The PDK used here is IHP SG13G2 with a modified .lib file: the timing, capacitance and power values were changed, while the .lef, .gds and wire RC files are unchanged. All results below are for the modified .lib, and differ from what the original PDK gives.

### src/rtl/har_pkg.sv
// Shared constants, output-state encoding and feature saturation for the HAR
// classifier front end.
package har_pkg;

   localparam int IMG_SIZE    = 95;
   localparam int M           = 15;
   localparam int NUM_CLASSES = 6;

   typedef enum logic [1:0] {
      IDLE,
      FIRE,
      HOLD
   } out_state_e;

   function automatic logic signed [31:0] sat(input logic signed [31:0] x, input int clip);
      if (x > clip)       return clip;
      else if (x < -clip) return -clip;
      else                return x;
   endfunction

endpackage

### src/rtl/har_feature_loader.sv
// Collects a window of saturated features into a shadow buffer, then copies it
// to a frozen image and pulses V_valid, holding the image for HOLD_CYCLES.
module har_feature_loader #(
   parameter int IMG_SIZE    = har_pkg::IMG_SIZE,
   parameter int M           = har_pkg::M,
   parameter int HOLD_CYCLES = 4,
   parameter int CLIP        = 20000
) (
   input  logic                       clk,
   input  logic                       rst,
   input  logic                       s_valid,
   output logic                       s_ready,
   input  logic signed [M:0]          s_data,
   input  logic                       s_last,
   output logic [IMG_SIZE-1:0][M:0]   image,
   output logic                       V_valid,
   output logic                       frame_err,
   output logic [15:0]                frame_count
);
   import har_pkg::*;

   localparam int IW = (IMG_SIZE > 1) ? $clog2(IMG_SIZE) : 1;

   logic [IMG_SIZE-1:0][M:0] shadow;
   logic [IW-1:0]            idx;
   logic                     full;
   logic                     discard;
   out_state_e               state;
   logic [7:0]               holdcnt;

   logic                     xfer;
   logic                     at_end;
   logic signed [31:0]       sat_wide;
   logic [M:0]               sat_data;

   assign s_ready  = !full || discard;
   assign xfer     = s_valid && s_ready;
   assign at_end   = (idx == IW'(IMG_SIZE-1));
   assign sat_wide = sat(32'(s_data), CLIP);
   assign sat_data = sat_wide[M:0];

   // Shadow contents are don't-care until full is set, so no reset needed.
   always_ff @(posedge clk) begin
      if (xfer && !discard) shadow[idx] <= sat_data;
   end

   always_ff @(posedge clk or negedge rst) begin
      if (!rst) begin
         idx       <= '0;
         full      <= 1'b0;
         discard   <= 1'b0;
         frame_err <= 1'b0;
      end else begin
         frame_err <= 1'b0;
         if (state == IDLE && full) full <= 1'b0;
         if (xfer) begin
            if (discard) begin
               if (s_last) begin
                  discard <= 1'b0;
                  idx     <= '0;
               end
            end else if (at_end) begin
               idx <= '0;
               if (s_last) full <= 1'b1;
               else begin
                  frame_err <= 1'b1;
                  discard   <= 1'b1;
               end
            end else if (s_last) begin
               frame_err <= 1'b1;
               idx       <= '0;
            end else begin
               idx <= idx + 1'b1;
            end
         end
      end
   end

   // frame_count advances with the copy so it already reads +1 while V_valid is high.
   always_ff @(posedge clk or negedge rst) begin
      if (!rst) begin
         state       <= IDLE;
         image       <= '0;
         V_valid     <= 1'b0;
         frame_count <= '0;
         holdcnt     <= '0;
      end else begin
         case (state)
            IDLE: begin
               V_valid <= 1'b0;
               if (full) begin
                  image       <= shadow;
                  V_valid     <= 1'b1;
                  frame_count <= frame_count + 1'b1;
                  state       <= FIRE;
               end
            end
            FIRE: begin
               V_valid <= 1'b0;
               holdcnt <= 8'(HOLD_CYCLES-1);
               state   <= HOLD;
            end
            HOLD: begin
               V_valid <= 1'b0;
               if (holdcnt == 8'd0) state <= IDLE;
               else                 holdcnt <= holdcnt - 1'b1;
            end
            default: begin
               V_valid <= 1'b0;
               state   <= IDLE;
            end
         endcase
      end
   end

endmodule

### config.mk
export PLATFORM = ihp-sg13g2
export DESIGN_NAME = har_feature_loader
export DESIGN_NICKNAME = d
export VERILOG_FILES = /design/src/rtl/har_pkg.sv /design/src/rtl/har_feature_loader.sv
export SDC_FILE = /design/constraint.sdc
export NUM_CORES = 2
export LEC_CHECK = 0
export BUFFER_PORTS_ARGS = -buffer_cell sg13g2_buf_2
export CAP_MARGIN = 15
export CORE_MARGIN = 20
export CORE_UTILIZATION = 30
export DETAILED_ROUTE_END_ITERATION = 12
export GPL_ROUTABILITY_DRIVEN = 0
export GPL_TIMING_DRIVEN = 0
export HOLD_SLACK_MARGIN = 0.06
export LIB_FILES = /design/modified/sg13g2_stdcell_typ_1p20V_25C.lib
export PLACE_DENSITY = 0.57
export RECOVER_POWER = 100
export SLEW_MARGIN = 20
export SYNTH_ARGS = -nofsm -noshare
export SYNTH_HDL_FRONTEND = slang
export SYNTH_SLANG_ARGS = --single-unit
### constraint.sdc
create_clock -name clk -period 1.9 [get_ports clk]
set_clock_uncertainty 0.2 [all_clocks]
set_input_delay 0.38 -clock clk [delete_from_list [all_inputs] [get_ports clk]]
set_output_delay 0.38 -clock clk [all_outputs]
set_load 0.005 [all_outputs]
### ihp-sg13g2_excerpts/config.mk
# Excerpt of ihp-sg13g2/config.mk
# The design's config.mk overrides what is set with ?=.
export DONT_USE_CELLS += \
sg13g2_lgcp_1 \
sg13g2_sighold \
sg13g2_slgcp_1 \
sg13g2_dfrbp_2
export MIN_ROUTING_LAYER    ?= Metal2
export MAX_ROUTING_LAYER    ?= Metal5
### ihp-sg13g2_excerpts/tech.lef
# Excerpt of ihp-sg13g2/lef/sg13g2_tech.lef
LAYER Metal1
  TYPE ROUTING ;
  DIRECTION HORIZONTAL ;
  PITCH 0.42 ;
  WIDTH 0.16 ;
END Metal1
LAYER Metal2
  TYPE ROUTING ;
  DIRECTION VERTICAL ;
  PITCH 0.48 ;
  WIDTH 0.20 ;
END Metal2
LAYER Metal3
  TYPE ROUTING ;
  DIRECTION HORIZONTAL ;
  PITCH 0.42 ;
  WIDTH 0.20 ;
END Metal3
LAYER Metal4
  TYPE ROUTING ;
  DIRECTION VERTICAL ;
  PITCH 0.48 ;
  WIDTH 0.20 ;
END Metal4
LAYER Metal5
  TYPE ROUTING ;
  DIRECTION HORIZONTAL ;
  PITCH 0.42 ;
  WIDTH 0.20 ;
END Metal5
# Excerpt of ihp-sg13g2/lef/sg13g2_stdcell.lef
SITE CoreSite
  CLASS CORE ;
  SIZE 0.48 BY 3.78 ;
END CoreSite
### ihp-sg13g2_excerpts/setRC.tcl
# Excerpt of ihp-sg13g2/setRC.tcl
# Resistance in kohm and capacitance in pF, per um of wire. Final timing uses extracted values instead.
set_layer_rc -layer Metal2 -resistance 2.53519E-03 -capacitance 1.69121E-04
set_layer_rc -layer Metal3 -resistance 1.54329E-03 -capacitance 1.82832E-04
set_layer_rc -layer Metal4 -resistance 6.31424E-04 -capacitance 1.66454E-04
set_layer_rc -layer Metal5 -resistance 6.84051E-04 -capacitance 8.57431E-05
set_wire_rc -signal -resistance 2.07259E-03 -capacitance 1.73072E-04
set_wire_rc -clock -resistance 2.48603E-03 -capacitance 1.44812E-04
### ihp-sg13g2_excerpts/modified/cells.lib
/* Modified .lib (not the original IHP SG13G2 values) */
/* Excerpt of the modified library that the flow read. It holds, for a selection of cell families,
   the type with the most total area after synthesis. Some cells of the worst setup path after
   synthesis are included. Delay tables are given for some arcs of that path, cut to the rows and
   columns near its slews and loads. Of an arc's conditions, only those that set its delay on the
   path are kept. The other tables are samples, cut to their first index points. Other cells,
   attributes and tables are omitted. */
/* /design/modified/sg13g2_stdcell_typ_1p20V_25C.lib (modified) */
library (sg13g2_stdcell_typ_1p20V_25C) {
  delay_model : table_lookup;
  capacitive_load_unit (1,pf);
  leakage_power_unit : "1pW";
  time_unit : "1ns";
  voltage_unit : "1V";
  input_threshold_pct_fall : 50;
  input_threshold_pct_rise : 50;
  nom_voltage : 1.2;
  output_threshold_pct_fall : 50;
  output_threshold_pct_rise : 50;
  slew_lower_threshold_pct_fall : 20;
  slew_lower_threshold_pct_rise : 20;
  slew_upper_threshold_pct_fall : 80;
  slew_upper_threshold_pct_rise : 80;
  power_lut_template (POWER_7x7ds1) {
    variable_1 : input_transition_time;
    variable_2 : total_output_net_capacitance;
  }
  lu_table_template (TIMING_DELAY_7x7ds1) {
    variable_1 : input_net_transition;
    variable_2 : total_output_net_capacitance;
  }
  power_lut_template (passive_POWER_7x1ds1) {
    variable_1 : input_transition_time;
  }
  cell (sg13g2_a21o_1) {
    area : 12.7008;
    pin (X) {
      direction : "output";
      function : "((A1*A2)+B1)";
      timing () {
        related_pin : "A2";
        timing_sense : positive_unate;
        timing_type : combinational;
        when : "!B1";
        cell_rise (TIMING_DELAY_7x7ds1) {
          index_1 ("0.0186, 0.0966");
          index_2 ("0.001, 0.0234");
          values ( \
            "0.0728342, 0.133539", \
            "0.101403, 0.162473" \
          );
        }
      }
    }
    pin (A1) {
      direction : "input";
      capacitance : 0.00230994;
      rise_capacitance : 0.00230348;
      fall_capacitance : 0.00231641;
    }
    pin (A2) {
      direction : "input";
      capacitance : 0.00238624;
      rise_capacitance : 0.00242368;
      fall_capacitance : 0.00234879;
    }
    pin (B1) {
      direction : "input";
      capacitance : 0.00223689;
      rise_capacitance : 0.00229157;
      fall_capacitance : 0.00218221;
    }
  }
  cell (sg13g2_a21oi_1) {
    area : 9.072;
    cell_leakage_power : 101.885;
    pin (Y) {
      direction : "output";
      function : "!((A1*A2)+B1)";
    }
    pin (A1) {
      direction : "input";
      capacitance : 0.00256183;
      rise_capacitance : 0.00253803;
      fall_capacitance : 0.00258563;
    }
    pin (A2) {
      direction : "input";
      capacitance : 0.00259207;
      rise_capacitance : 0.00263145;
      fall_capacitance : 0.00255269;
    }
    pin (B1) {
      direction : "input";
      capacitance : 0.00244655;
      rise_capacitance : 0.00250648;
      fall_capacitance : 0.00238662;
    }
  }
  cell (sg13g2_and2_1) {
    area : 9.072;
    cell_leakage_power : 70.1811;
    pin (X) {
      direction : "output";
      function : "(A*B)";
      timing () {
        related_pin : "A";
        timing_sense : positive_unate;
        timing_type : combinational;
        cell_rise (TIMING_DELAY_7x7ds1) {
          index_1 ("0.0186, 0.0966");
          index_2 ("0.001, 0.0234");
          values ( \
            "0.0948054, 0.193167", \
            "0.140837, 0.24059" \
          );
        }
      }
    }
    pin (A) {
      direction : "input";
      capacitance : 0.00216118;
      rise_capacitance : 0.00216271;
      fall_capacitance : 0.00215963;
    }
    pin (B) {
      direction : "input";
      capacitance : 0.0021557;
      rise_capacitance : 0.00220107;
      fall_capacitance : 0.00211033;
    }
  }
  cell (sg13g2_buf_8) {
    area : 23.5872;
    cell_leakage_power : 387.906;
    pin (X) {
      direction : "output";
      function : "A";
      timing () {
        related_pin : "A";
        timing_sense : positive_unate;
        timing_type : combinational;
        cell_rise (TIMING_DELAY_7x7ds1) {
          index_1 ("0.0186, 0.0966");
          index_2 ("0.001, 0.1872");
          values ( \
            "0.0782186, 0.180195", \
            "0.13115, 0.234773" \
          );
        }
        cell_fall (TIMING_DELAY_7x7ds1) {
          index_1 ("0.0186, 0.0966");
          index_2 ("0.001, 0.1872, 0.312");
          values ( \
            "0.0882571, 0.180018, 0.230023", \
            "0.140277, 0.233731, 0.283821" \
          );
        }
      }
    }
    pin (A) {
      direction : "input";
      capacitance : 0.0077092;
      rise_capacitance : 0.00783797;
      fall_capacitance : 0.00758045;
    }
  }
  cell (sg13g2_dfrbpq_1) {
    area : 48.9888;
    cell_leakage_power : 408.413;
    pin (Q) {
      direction : "output";
      function : "IQ";
      timing () {
        related_pin : "CLK";
        timing_sense : non_unate;
        timing_type : rising_edge;
        cell_rise (TIMING_DELAY_7x7ds1) {
          index_1 ("0.0186, 0.0966");
          index_2 ("0.001, 0.0234, 0.039");
          values ( \
            "0.175069, 0.248143, 0.296657", \
            "0.217149, 0.290866, 0.33951" \
          );
        }
      }
    }
    pin (CLK) {
      direction : "input";
      capacitance : 0.0025758;
      rise_capacitance : 0.0027615;
      fall_capacitance : 0.00235916;
      internal_power () {
        rise_power (passive_POWER_7x1ds1) {
          index_1 ("0.0186, 0.0966, 0.174");
          values ( \
            "0.0125934, 0.012153, 0.0121831" \
          );
        }
      }
    }
    pin (D) {
      direction : "input";
      capacitance : 0.00132025;
      rise_capacitance : 0.00131086;
      fall_capacitance : 0.00132964;
    }
    pin (RESET_B) {
      direction : "input";
      capacitance : 0.00473059;
      rise_capacitance : 0.00473983;
      fall_capacitance : 0.00472289;
    }
    ff (IQ,IQN) {
      clear : "RESET_B'";
      clocked_on : "CLK";
      next_state : "D";
    }
  }
  cell (sg13g2_inv_1) {
    area : 5.4432;
    cell_leakage_power : 50.4026;
    pin (Y) {
      direction : "output";
      function : "!(A)";
      timing () {
        related_pin : "A";
        timing_sense : negative_unate;
        timing_type : combinational;
        cell_rise (TIMING_DELAY_7x7ds1) {
          index_1 ("0.0186, 0.0966");
          index_2 ("0.001, 0.0234, 0.039");
          values ( \
            "0.0187139, 0.0772562, 0.116605", \
            "0.0362484, 0.115915, 0.156831" \
          );
        }
      }
    }
    pin (A) {
      direction : "input";
      capacitance : 0.0029248;
      rise_capacitance : 0.00297758;
      fall_capacitance : 0.00287202;
    }
  }
  cell (sg13g2_mux2_1) {
    area : 18.144;
    cell_leakage_power : 113.316;
    pin (X) {
      direction : "output";
      function : "(!S*A0)+(S*A1)";
      timing () {
        related_pin : "A0";
        timing_sense : positive_unate;
        timing_type : combinational;
        cell_fall (TIMING_DELAY_7x7ds1) {
          index_1 ("0.0186, 0.0966, 0.174");
          index_2 ("0.001, 0.0234, 0.039");
          values ( \
            "0.0962135, 0.1699, 0.207002", \
            "0.127495, 0.202261, 0.239548", \
            "0.151194, 0.228205, 0.265786" \
          );
        }
      }
      internal_power () {
        related_pin : "S";
        rise_power (POWER_7x7ds1) {
          index_1 ("0.0186, 0.0966");
          index_2 ("0.001, 0.0234");
          values ( \
            "0.0126167, 0.0131457", \
            "0.0124897, 0.012992" \
          );
        }
      }
    }
    pin (A0) {
      direction : "input";
      capacitance : 0.00239127;
      rise_capacitance : 0.00242779;
      fall_capacitance : 0.00235475;
    }
    pin (A1) {
      direction : "input";
      capacitance : 0.00248076;
      rise_capacitance : 0.00251713;
      fall_capacitance : 0.0024444;
    }
    pin (S) {
      direction : "input";
      capacitance : 0.00434327;
      rise_capacitance : 0.00438307;
      fall_capacitance : 0.00430347;
    }
  }
  cell (sg13g2_nand2_1) {
    area : 7.2576;
    cell_leakage_power : 55.247;
    pin (Y) {
      direction : "output";
      function : "!(A*B)";
    }
    pin (A) {
      direction : "input";
      capacitance : 0.00320338;
      rise_capacitance : 0.00324968;
      fall_capacitance : 0.00315708;
    }
    pin (B) {
      direction : "input";
      capacitance : 0.00330571;
      rise_capacitance : 0.00343659;
      fall_capacitance : 0.00317482;
    }
  }
  cell (sg13g2_nand3b_1) {
    area : 12.7008;
    pin (Y) {
      direction : "output";
      function : "!(!A_N*B*C)";
      timing () {
        related_pin : "B";
        timing_sense : negative_unate;
        timing_type : combinational;
        cell_fall (TIMING_DELAY_7x7ds1) {
          index_1 ("0.0186, 0.0966");
          index_2 ("0.001, 0.0234");
          values ( \
            "0.0652285, 0.223207", \
            "0.0939924, 0.262089" \
          );
        }
      }
    }
    pin (A_N) {
      direction : "input";
      capacitance : 0.00246704;
      rise_capacitance : 0.0025003;
      fall_capacitance : 0.00243377;
    }
    pin (B) {
      direction : "input";
      capacitance : 0.00330013;
      rise_capacitance : 0.00341746;
      fall_capacitance : 0.00318279;
    }
    pin (C) {
      direction : "input";
      capacitance : 0.00331872;
      rise_capacitance : 0.00345338;
      fall_capacitance : 0.00318407;
    }
  }
  cell (sg13g2_nor2_2) {
    area : 10.8864;
    cell_leakage_power : 101.175;
    pin (Y) {
      direction : "output";
      function : "!(A+B)";
      timing () {
        related_pin : "A";
        timing_sense : negative_unate;
        timing_type : combinational;
        cell_rise (TIMING_DELAY_7x7ds1) {
          index_1 ("0.0186, 0.0966");
          index_2 ("0.001, 0.0234, 0.039");
          values ( \
            "0.0496372, 0.133816, 0.190966", \
            "0.0790374, 0.172491, 0.230644" \
          );
        }
      }
    }
    pin (A) {
      direction : "input";
      capacitance : 0.00533905;
      rise_capacitance : 0.00529699;
      fall_capacitance : 0.00538112;
    }
    pin (B) {
      direction : "input";
      capacitance : 0.00515597;
      rise_capacitance : 0.00529103;
      fall_capacitance : 0.00502091;
    }
  }
  cell (sg13g2_o21ai_1) {
    area : 9.072;
    cell_leakage_power : 65.8528;
    pin (Y) {
      direction : "output";
      function : "!((A1+A2)*B1)";
      timing () {
        related_pin : "A2";
        timing_sense : negative_unate;
        timing_type : combinational;
        cell_rise (TIMING_DELAY_7x7ds1) {
          index_1 ("0.0186, 0.0966");
          index_2 ("0.001, 0.0234");
          values ( \
            "0.0473719, 0.175255", \
            "0.0711969, 0.204114" \
          );
        }
      }
      internal_power () {
        related_pin : "B1";
        rise_power (POWER_7x7ds1) {
          index_1 ("0.0186, 0.0966, 0.174");
          index_2 ("0.001, 0.0234");
          values ( \
            "0.00162257, 0.00211461", \
            "0.00147563, 0.00188848", \
            "0.00161769, 0.00174989" \
          );
        }
      }
    }
    pin (A1) {
      direction : "input";
      capacitance : 0.00421444;
      rise_capacitance : 0.00433023;
      fall_capacitance : 0.00409865;
    }
    pin (A2) {
      direction : "input";
      capacitance : 0.00417575;
      rise_capacitance : 0.00440942;
      fall_capacitance : 0.00394207;
    }
    pin (B1) {
      direction : "input";
      capacitance : 0.00401204;
      rise_capacitance : 0.00412453;
      fall_capacitance : 0.00389955;
    }
  }
  cell (sg13g2_or2_1) {
    area : 9.072;
    cell_leakage_power : 70.0859;
    pin (X) {
      direction : "output";
      function : "(A+B)";
    }
    pin (A) {
      direction : "input";
      capacitance : 0.00224656;
      rise_capacitance : 0.00223796;
      fall_capacitance : 0.00225515;
    }
    pin (B) {
      direction : "input";
      capacitance : 0.00209038;
      rise_capacitance : 0.00213755;
      fall_capacitance : 0.0020432;
    }
  }
  cell (sg13g2_or4_1) {
    area : 14.5152;
    pin (X) {
      direction : "output";
      function : "(A+B+C+D)";
      timing () {
        related_pin : "A";
        timing_sense : positive_unate;
        timing_type : combinational;
        cell_fall (TIMING_DELAY_7x7ds1) {
          index_1 ("0.0186, 0.0966");
          index_2 ("0.001, 0.0234");
          values ( \
            "0.255265, 0.37441", \
            "0.291139, 0.410255" \
          );
        }
      }
    }
    pin (A) {
      direction : "input";
      capacitance : 0.00235494;
      rise_capacitance : 0.00236693;
      fall_capacitance : 0.00234296;
    }
    pin (B) {
      direction : "input";
      capacitance : 0.00227241;
      rise_capacitance : 0.00230435;
      fall_capacitance : 0.00224047;
    }
    pin (C) {
      direction : "input";
      capacitance : 0.00224259;
      rise_capacitance : 0.00228899;
      fall_capacitance : 0.00219621;
    }
    pin (D) {
      direction : "input";
      capacitance : 0.00216788;
      rise_capacitance : 0.00226278;
      fall_capacitance : 0.00207299;
    }
  }
  cell (sg13g2_tiehi) {
    area : 7.2576;
    cell_leakage_power : 48.7755;
    pin (L_HI) {
      direction : "output";
      function : "1";
    }
  }
  cell (sg13g2_xnor2_1) {
    area : 14.5152;
    cell_leakage_power : 161.657;
    pin (Y) {
      direction : "output";
      function : "!(A^B)";
      timing () {
        related_pin : "A";
        timing_sense : non_unate;
        timing_type : combinational;
        cell_rise (TIMING_DELAY_7x7ds1) {
          index_1 ("0.0186, 0.0966");
          index_2 ("0.001, 0.0234");
          values ( \
            "0.084314, 0.288943", \
            "0.127004, 0.338804" \
          );
        }
      }
    }
    pin (A) {
      direction : "input";
      capacitance : 0.0062964;
      rise_capacitance : 0.00633358;
      fall_capacitance : 0.00625923;
    }
    pin (B) {
      direction : "input";
      capacitance : 0.00569891;
      rise_capacitance : 0.00572276;
      fall_capacitance : 0.00567505;
    }
  }
}
# results with the modified .lib
* Cells and area after synthesis, for the excerpt's cell types
** Cells by type
- dfrbpq_1 :: count 3077, total area 150738.5 um^2
- mux2_1 :: count 1807, total area 32786.2 um^2
- o21ai_1 :: count 1242, total area 11267.4 um^2
- nand2_1 :: count 1270, total area 9217.2 um^2
- buf_8 :: count 278, total area 6557.2 um^2
- or2_1 :: count 26, total area 235.9 um^2
- xnor2_1 :: count 14, total area 203.2 um^2
- nor2_2 :: count 14, total area 152.4 um^2
- a21oi_1 :: count 14, total area 127.0 um^2
- nand3b_1 :: count 6, total area 76.2 um^2
- and2_1 :: count 7, total area 63.5 um^2
- or4_1 :: count 3, total area 43.5 um^2
- a21o_1 :: count 3, total area 38.1 um^2
- inv_1 :: count 7, total area 38.1 um^2
- tiehi :: count 1, total area 7.3 um^2
- types not in the excerpt (20) :: count 616, total area 7449.9 um^2
- all cells :: count 8385, total area 219001.7 um^2

* Slew, load and delay along the worst setup path after synthesis
OpenSTA, ideal clock, no wires.
** Start of the path
- Kind :: input -> register
- Input arrival :: 0.3800 ns
** Arcs
- or4_1 :: pins A to X, edge in and out fall to fall, input transition 0.0000 ns, fanout 1, load 0.0039 pF, arc delay 0.2624 ns
- o21ai_1 :: pins A2 to Y, edge in and out fall to rise, input transition 0.0618 ns, fanout 2, load 0.0051 pF, arc delay 0.0842 ns
- a21o_1 :: pins A2 to X, edge in and out rise to rise, input transition 0.0742 ns, fanout 1, load 0.0078 pF, arc delay 0.1118 ns
- buf_8 :: pins A to X, edge in and out rise to rise, input transition 0.0409 ns, fanout 9, load 0.0304 pF, arc delay 0.1095 ns
- nand3b_1 :: pins B to Y, edge in and out rise to fall, input transition 0.0414 ns, fanout 1, load 0.0032 pF, arc delay 0.0894 ns
- buf_4 :: pins A to X, edge in and out fall to fall, input transition 0.0654 ns, fanout 5, load 0.0203 pF, arc delay 0.1378 ns
- buf_8 :: pins A to X, edge in and out fall to fall, input transition 0.0447 ns, fanout 10, load 0.0497 pF, arc delay 0.1298 ns
- buf_8 :: pins A to X, edge in and out fall to fall, input transition 0.0486 ns, fanout 10, load 0.0236 pF, arc delay 0.1195 ns
- mux2_1 :: pins A0 to X, edge in and out fall to fall, input transition 0.0356 ns, fanout 1, load 0.0013 pF, arc delay 0.1041 ns
** End of the path
- Data arrival time :: 1.5284 ns
- Data required time :: 1.5639 ns
- Slack :: 0.0355 ns

# results with the modified .lib
==> impl_metrics.tcl <==
set metrics [dict create \
    status "complete, but fails checks" \
    violations "fanout limit, setup timing" \
    die_h_um 894 \
    min_path_type "register to register" \
    grt_pass1_wl_um 918000 \
    worstMarginPinSlew_ns 0.836 \
    yosysSeqAreaShare_pct 68.8 \
    finalInstanceArea_mm2 0.294 \
    fin_crit_ns 2.60 \
    detailed_place_hpwl_um 564000 \
    leakagePower_nw 24100 \
    grt_antenna_before_repair 21 \
    slew_headroom_pct 66.6 \
    crit_start "rst" \
    fin_util_pct 40.4 \
    fin_tns_setup_ns -823.91 \
    ys_types 35 \
    crit_family "buffers and inverters" \
    cp_max_fo 8 \
    initial_core_util_pct 30.2 \
    ant_nets 0 \
    fmax_mhz 384 \
    yosys-top-cells-area "dfrbpq_1 (69%), mux2_1 (15%), o21ai_1 (5.1%)" \
    crit_path_end_kind "asynchronous set/reset pin" \
    dr_wl_metal3_um 372000 \
    grt_usage_pct 10.9 \
    fin_crit_sh_pct 137 \
    worst_path_max_delay_cell "buf_1" \
    cts_sinks 3077 \
    finalSetupViolCount 3594 \
    crit_chain "buf_4, buf_4, buf_1, buf_1, buf_1, buf_1" \
    syn_area_mm2 0.219 \
    place_inst 12346 \
    drt_iter0_drc 4016 \
    die-area_mm2 0.800 \
    grt.overflow.total 0 \
    finalNetCount 13258 \
    hold_viol_final 0 \
    ys.flop_type "dfrbpq_1" \
    row_count 225 \
    cts-root-buf "buf_16" \
    drive_above_1_share_pct 26.5 \
    synth_seq_cells 3077 \
    worstPathRequired_ns 2.20 \
    slew_viol_final 0 \
    synth_common_cells "dfrbpq_1 (3077), mux2_1 (1807), nand2_1 (1270), o21ai_1 (1242), buf_4 (303)" \
    htreeDepth 6 \
    drt_pass1_iterations 5 \
    drv_fanout 5 \
    grt_pass1_vias 82954 \
    syn2layout_area_growth_pct 34.1 \
    fin_hold_ws_ns 0.109 \
    peakVddDrop_mv 18.5 \
    rsz0062_at_grt "true" \
    routed_wirelength_um 712000 \
    cpMostUsedCell "buf_1" \
    routed_via_density 5.95 \
    numCtsBuffers 455 \
    grt_start_max_net_pins 17 \
    r2r_start "discard$_DFFE_PN0P_" \
    nWellTaps 0 \
    ys_warn_count 1 \
    metal4_length_um 12900 \
    worstSetupStartpointType "primary input" \
    vias 79024 \
    post-route-worst-setup-slack_ns -0.702 \
    synth_area_leader_cell "dfrbpq_1" \
    cts_tree "built" \
    drcViolationCount 0 \
    syn_inst 8385 \
    clkLatencyLatePin_ns 0.73 \
    synth_area_per_cell_um2 26.1 \
    clk_pin_slew_ns 0.04 \
    maxCapViolCount 0 \
    ios 1559 \
    dpl_cell_area_mm2 0.251 \
    min-delay-start "shadow[87]$_DFFE_PP_" \
    stdcell_count 13274 \
    die_x_um 894 \
    drt-metal2-wl_um 324000 \
    path_class "primary input to asynchronous set/reset pin" \
    coreArea_mm2 0.726 \
    synth_top_area_share_pct 68.8 \
    cp.arrival_ns 2.90 \
    crit_buf_inv 6 \
    wl_per_cell_um 53.7 \
    cts_buffer_depth 4 \
    io_buffers 1552 \
    synth_most_common_cell "dfrbpq_1" \
    p_per_area_mw_per_mm2 563 \
    cpPeakStageDelay_ns 0.50 \
]
-- worst register-to-register path, stage by stage (launching register included) --
cell and delay, ns:
dfrbpq_2 0.23, nor2_2 0.09, buf_8 0.13, and4_1 0.25, buf_8 0.16, buf_16 0.13
buf_16 0.14, buf_16 0.12, nand2_2 0.17, buf_8 0.19, buf_16 0.11, buf_16 0.11
buf_16 0.11, o21ai_1 0.08
-- state kept, by name, summed over array words and instances (netlist names) --
name         cells
frame_err        1
discard          1
image         1520
V_valid          1
shadow        1520
holdcnt          8
frame_count     16
idx              7
full             1
state            2
-- power breakdown --
group / internal (W) / total, W / switching (W)
sequential: 0.101 / 0.101 / 0.000287
combinational: 0.00141 / 0.00450 / 0.00308
clock: 0.0403 / 0.0595 / 0.0192
total: 0.143 / 0.165 / 0.0226
-- final timing paths --
| kind | end | slack, ns | cells after the start |
|---|---|---|---|
| min | shadow[87]$_DFFE_PP_ | 0.11 | 2 |
| min reg2reg | shadow[87]$_DFFE_PP_ | 0.11 | 2 |
| min in group asynchronous | image[1518]$_DFFE_PN0P_ | 0.22 | 2 |
| max | image[1442]$_DFFE_PN0P_ | -0.70 | 6 |
| max in group clk | shadow[1355]$_DFFE_PP_ | -0.47 | 13 |
| max reg2reg | shadow[1355]$_DFFE_PP_ | -0.47 | 13 |
-- kinds of logic after synthesis --
kind of cell	Yosys count	share of synthesized area, %
other	1	0.00331
buffers and inverters	745	5.66
muxes	1807	15.0
xor gates and xnor gates	22	0.146
AOI/OAI and AO/OA	1260	5.23
and+or+nand+nor	1473	5.17
DFF	3077	68.8
-- per-stage QoR --
stage / power (W) / setup WS, ns
2_1_floorplan: 0.104 / 0.0355
3_3_place_gp: 0.108 / -30.86
4_1_cts: 0.165 / -0.484
3_5_place_dp: 0.106 / -3.60
6_report: 0.165 / -0.702
5_1_grt: 0.168 / -0.578
-- area by class of cell --
type | count | area, µm²
inverters | 7 | 41.7
flip-flops and latches | 3077 | 151000
clock buffers | 486 | 22000
tie cells | 1520 | 11000
diodes | 3 | 16.3
multi-input cells | 4562 | 56100
repair buffers | 2912 | 38000
fillers | 41739 | 433000
plain buffers | 703 | 15700
clock inverters | 4 | 23.6
-- repair_timing --
action	in CTS	in global routing
setup buffers	200	216
resized for setup	1323	624
hold buffers	51	5
hold endpoints to repair	128	9
pin swaps	61	40
endpoints found under the setup margin	5880	5134
-- layer usage --
| layer | vias to the layer above | share of wire, % | GRT usage [%] |
|---|---|---|---|
| Metal5 | - | 0.50 | 0.187 |
| Metal4 | 44 | 1.8 | 0.224 |
| Metal3 | 1222 | 52 | 20.9 |
| Metal2 | 38282 | 45 | 22.3 |
| Metal1 | 39476 | - | - |
-- placed cells by master, fill, tap and decap left out, drive strengths merged, types with 2 or more instances in the layout --
cell         count
inv             11
or3              2
nand3b           6
and4             4
dlygate4sd3     55
nor2            28
nor3            11
xor2             8
a21o             3
nand3           18
buf           4045
nand4           11
nor2b            2
nand2         1314
tiehi         1520
or4              3
a21oi           14
or2             26
dfrbpq        3077
o21ai         1242
antennanp        3
xnor2           14
nor4             4
mux2          1807
and2             7
nand2b          36
Note: power is estimated with default switching activity, not from simulation.
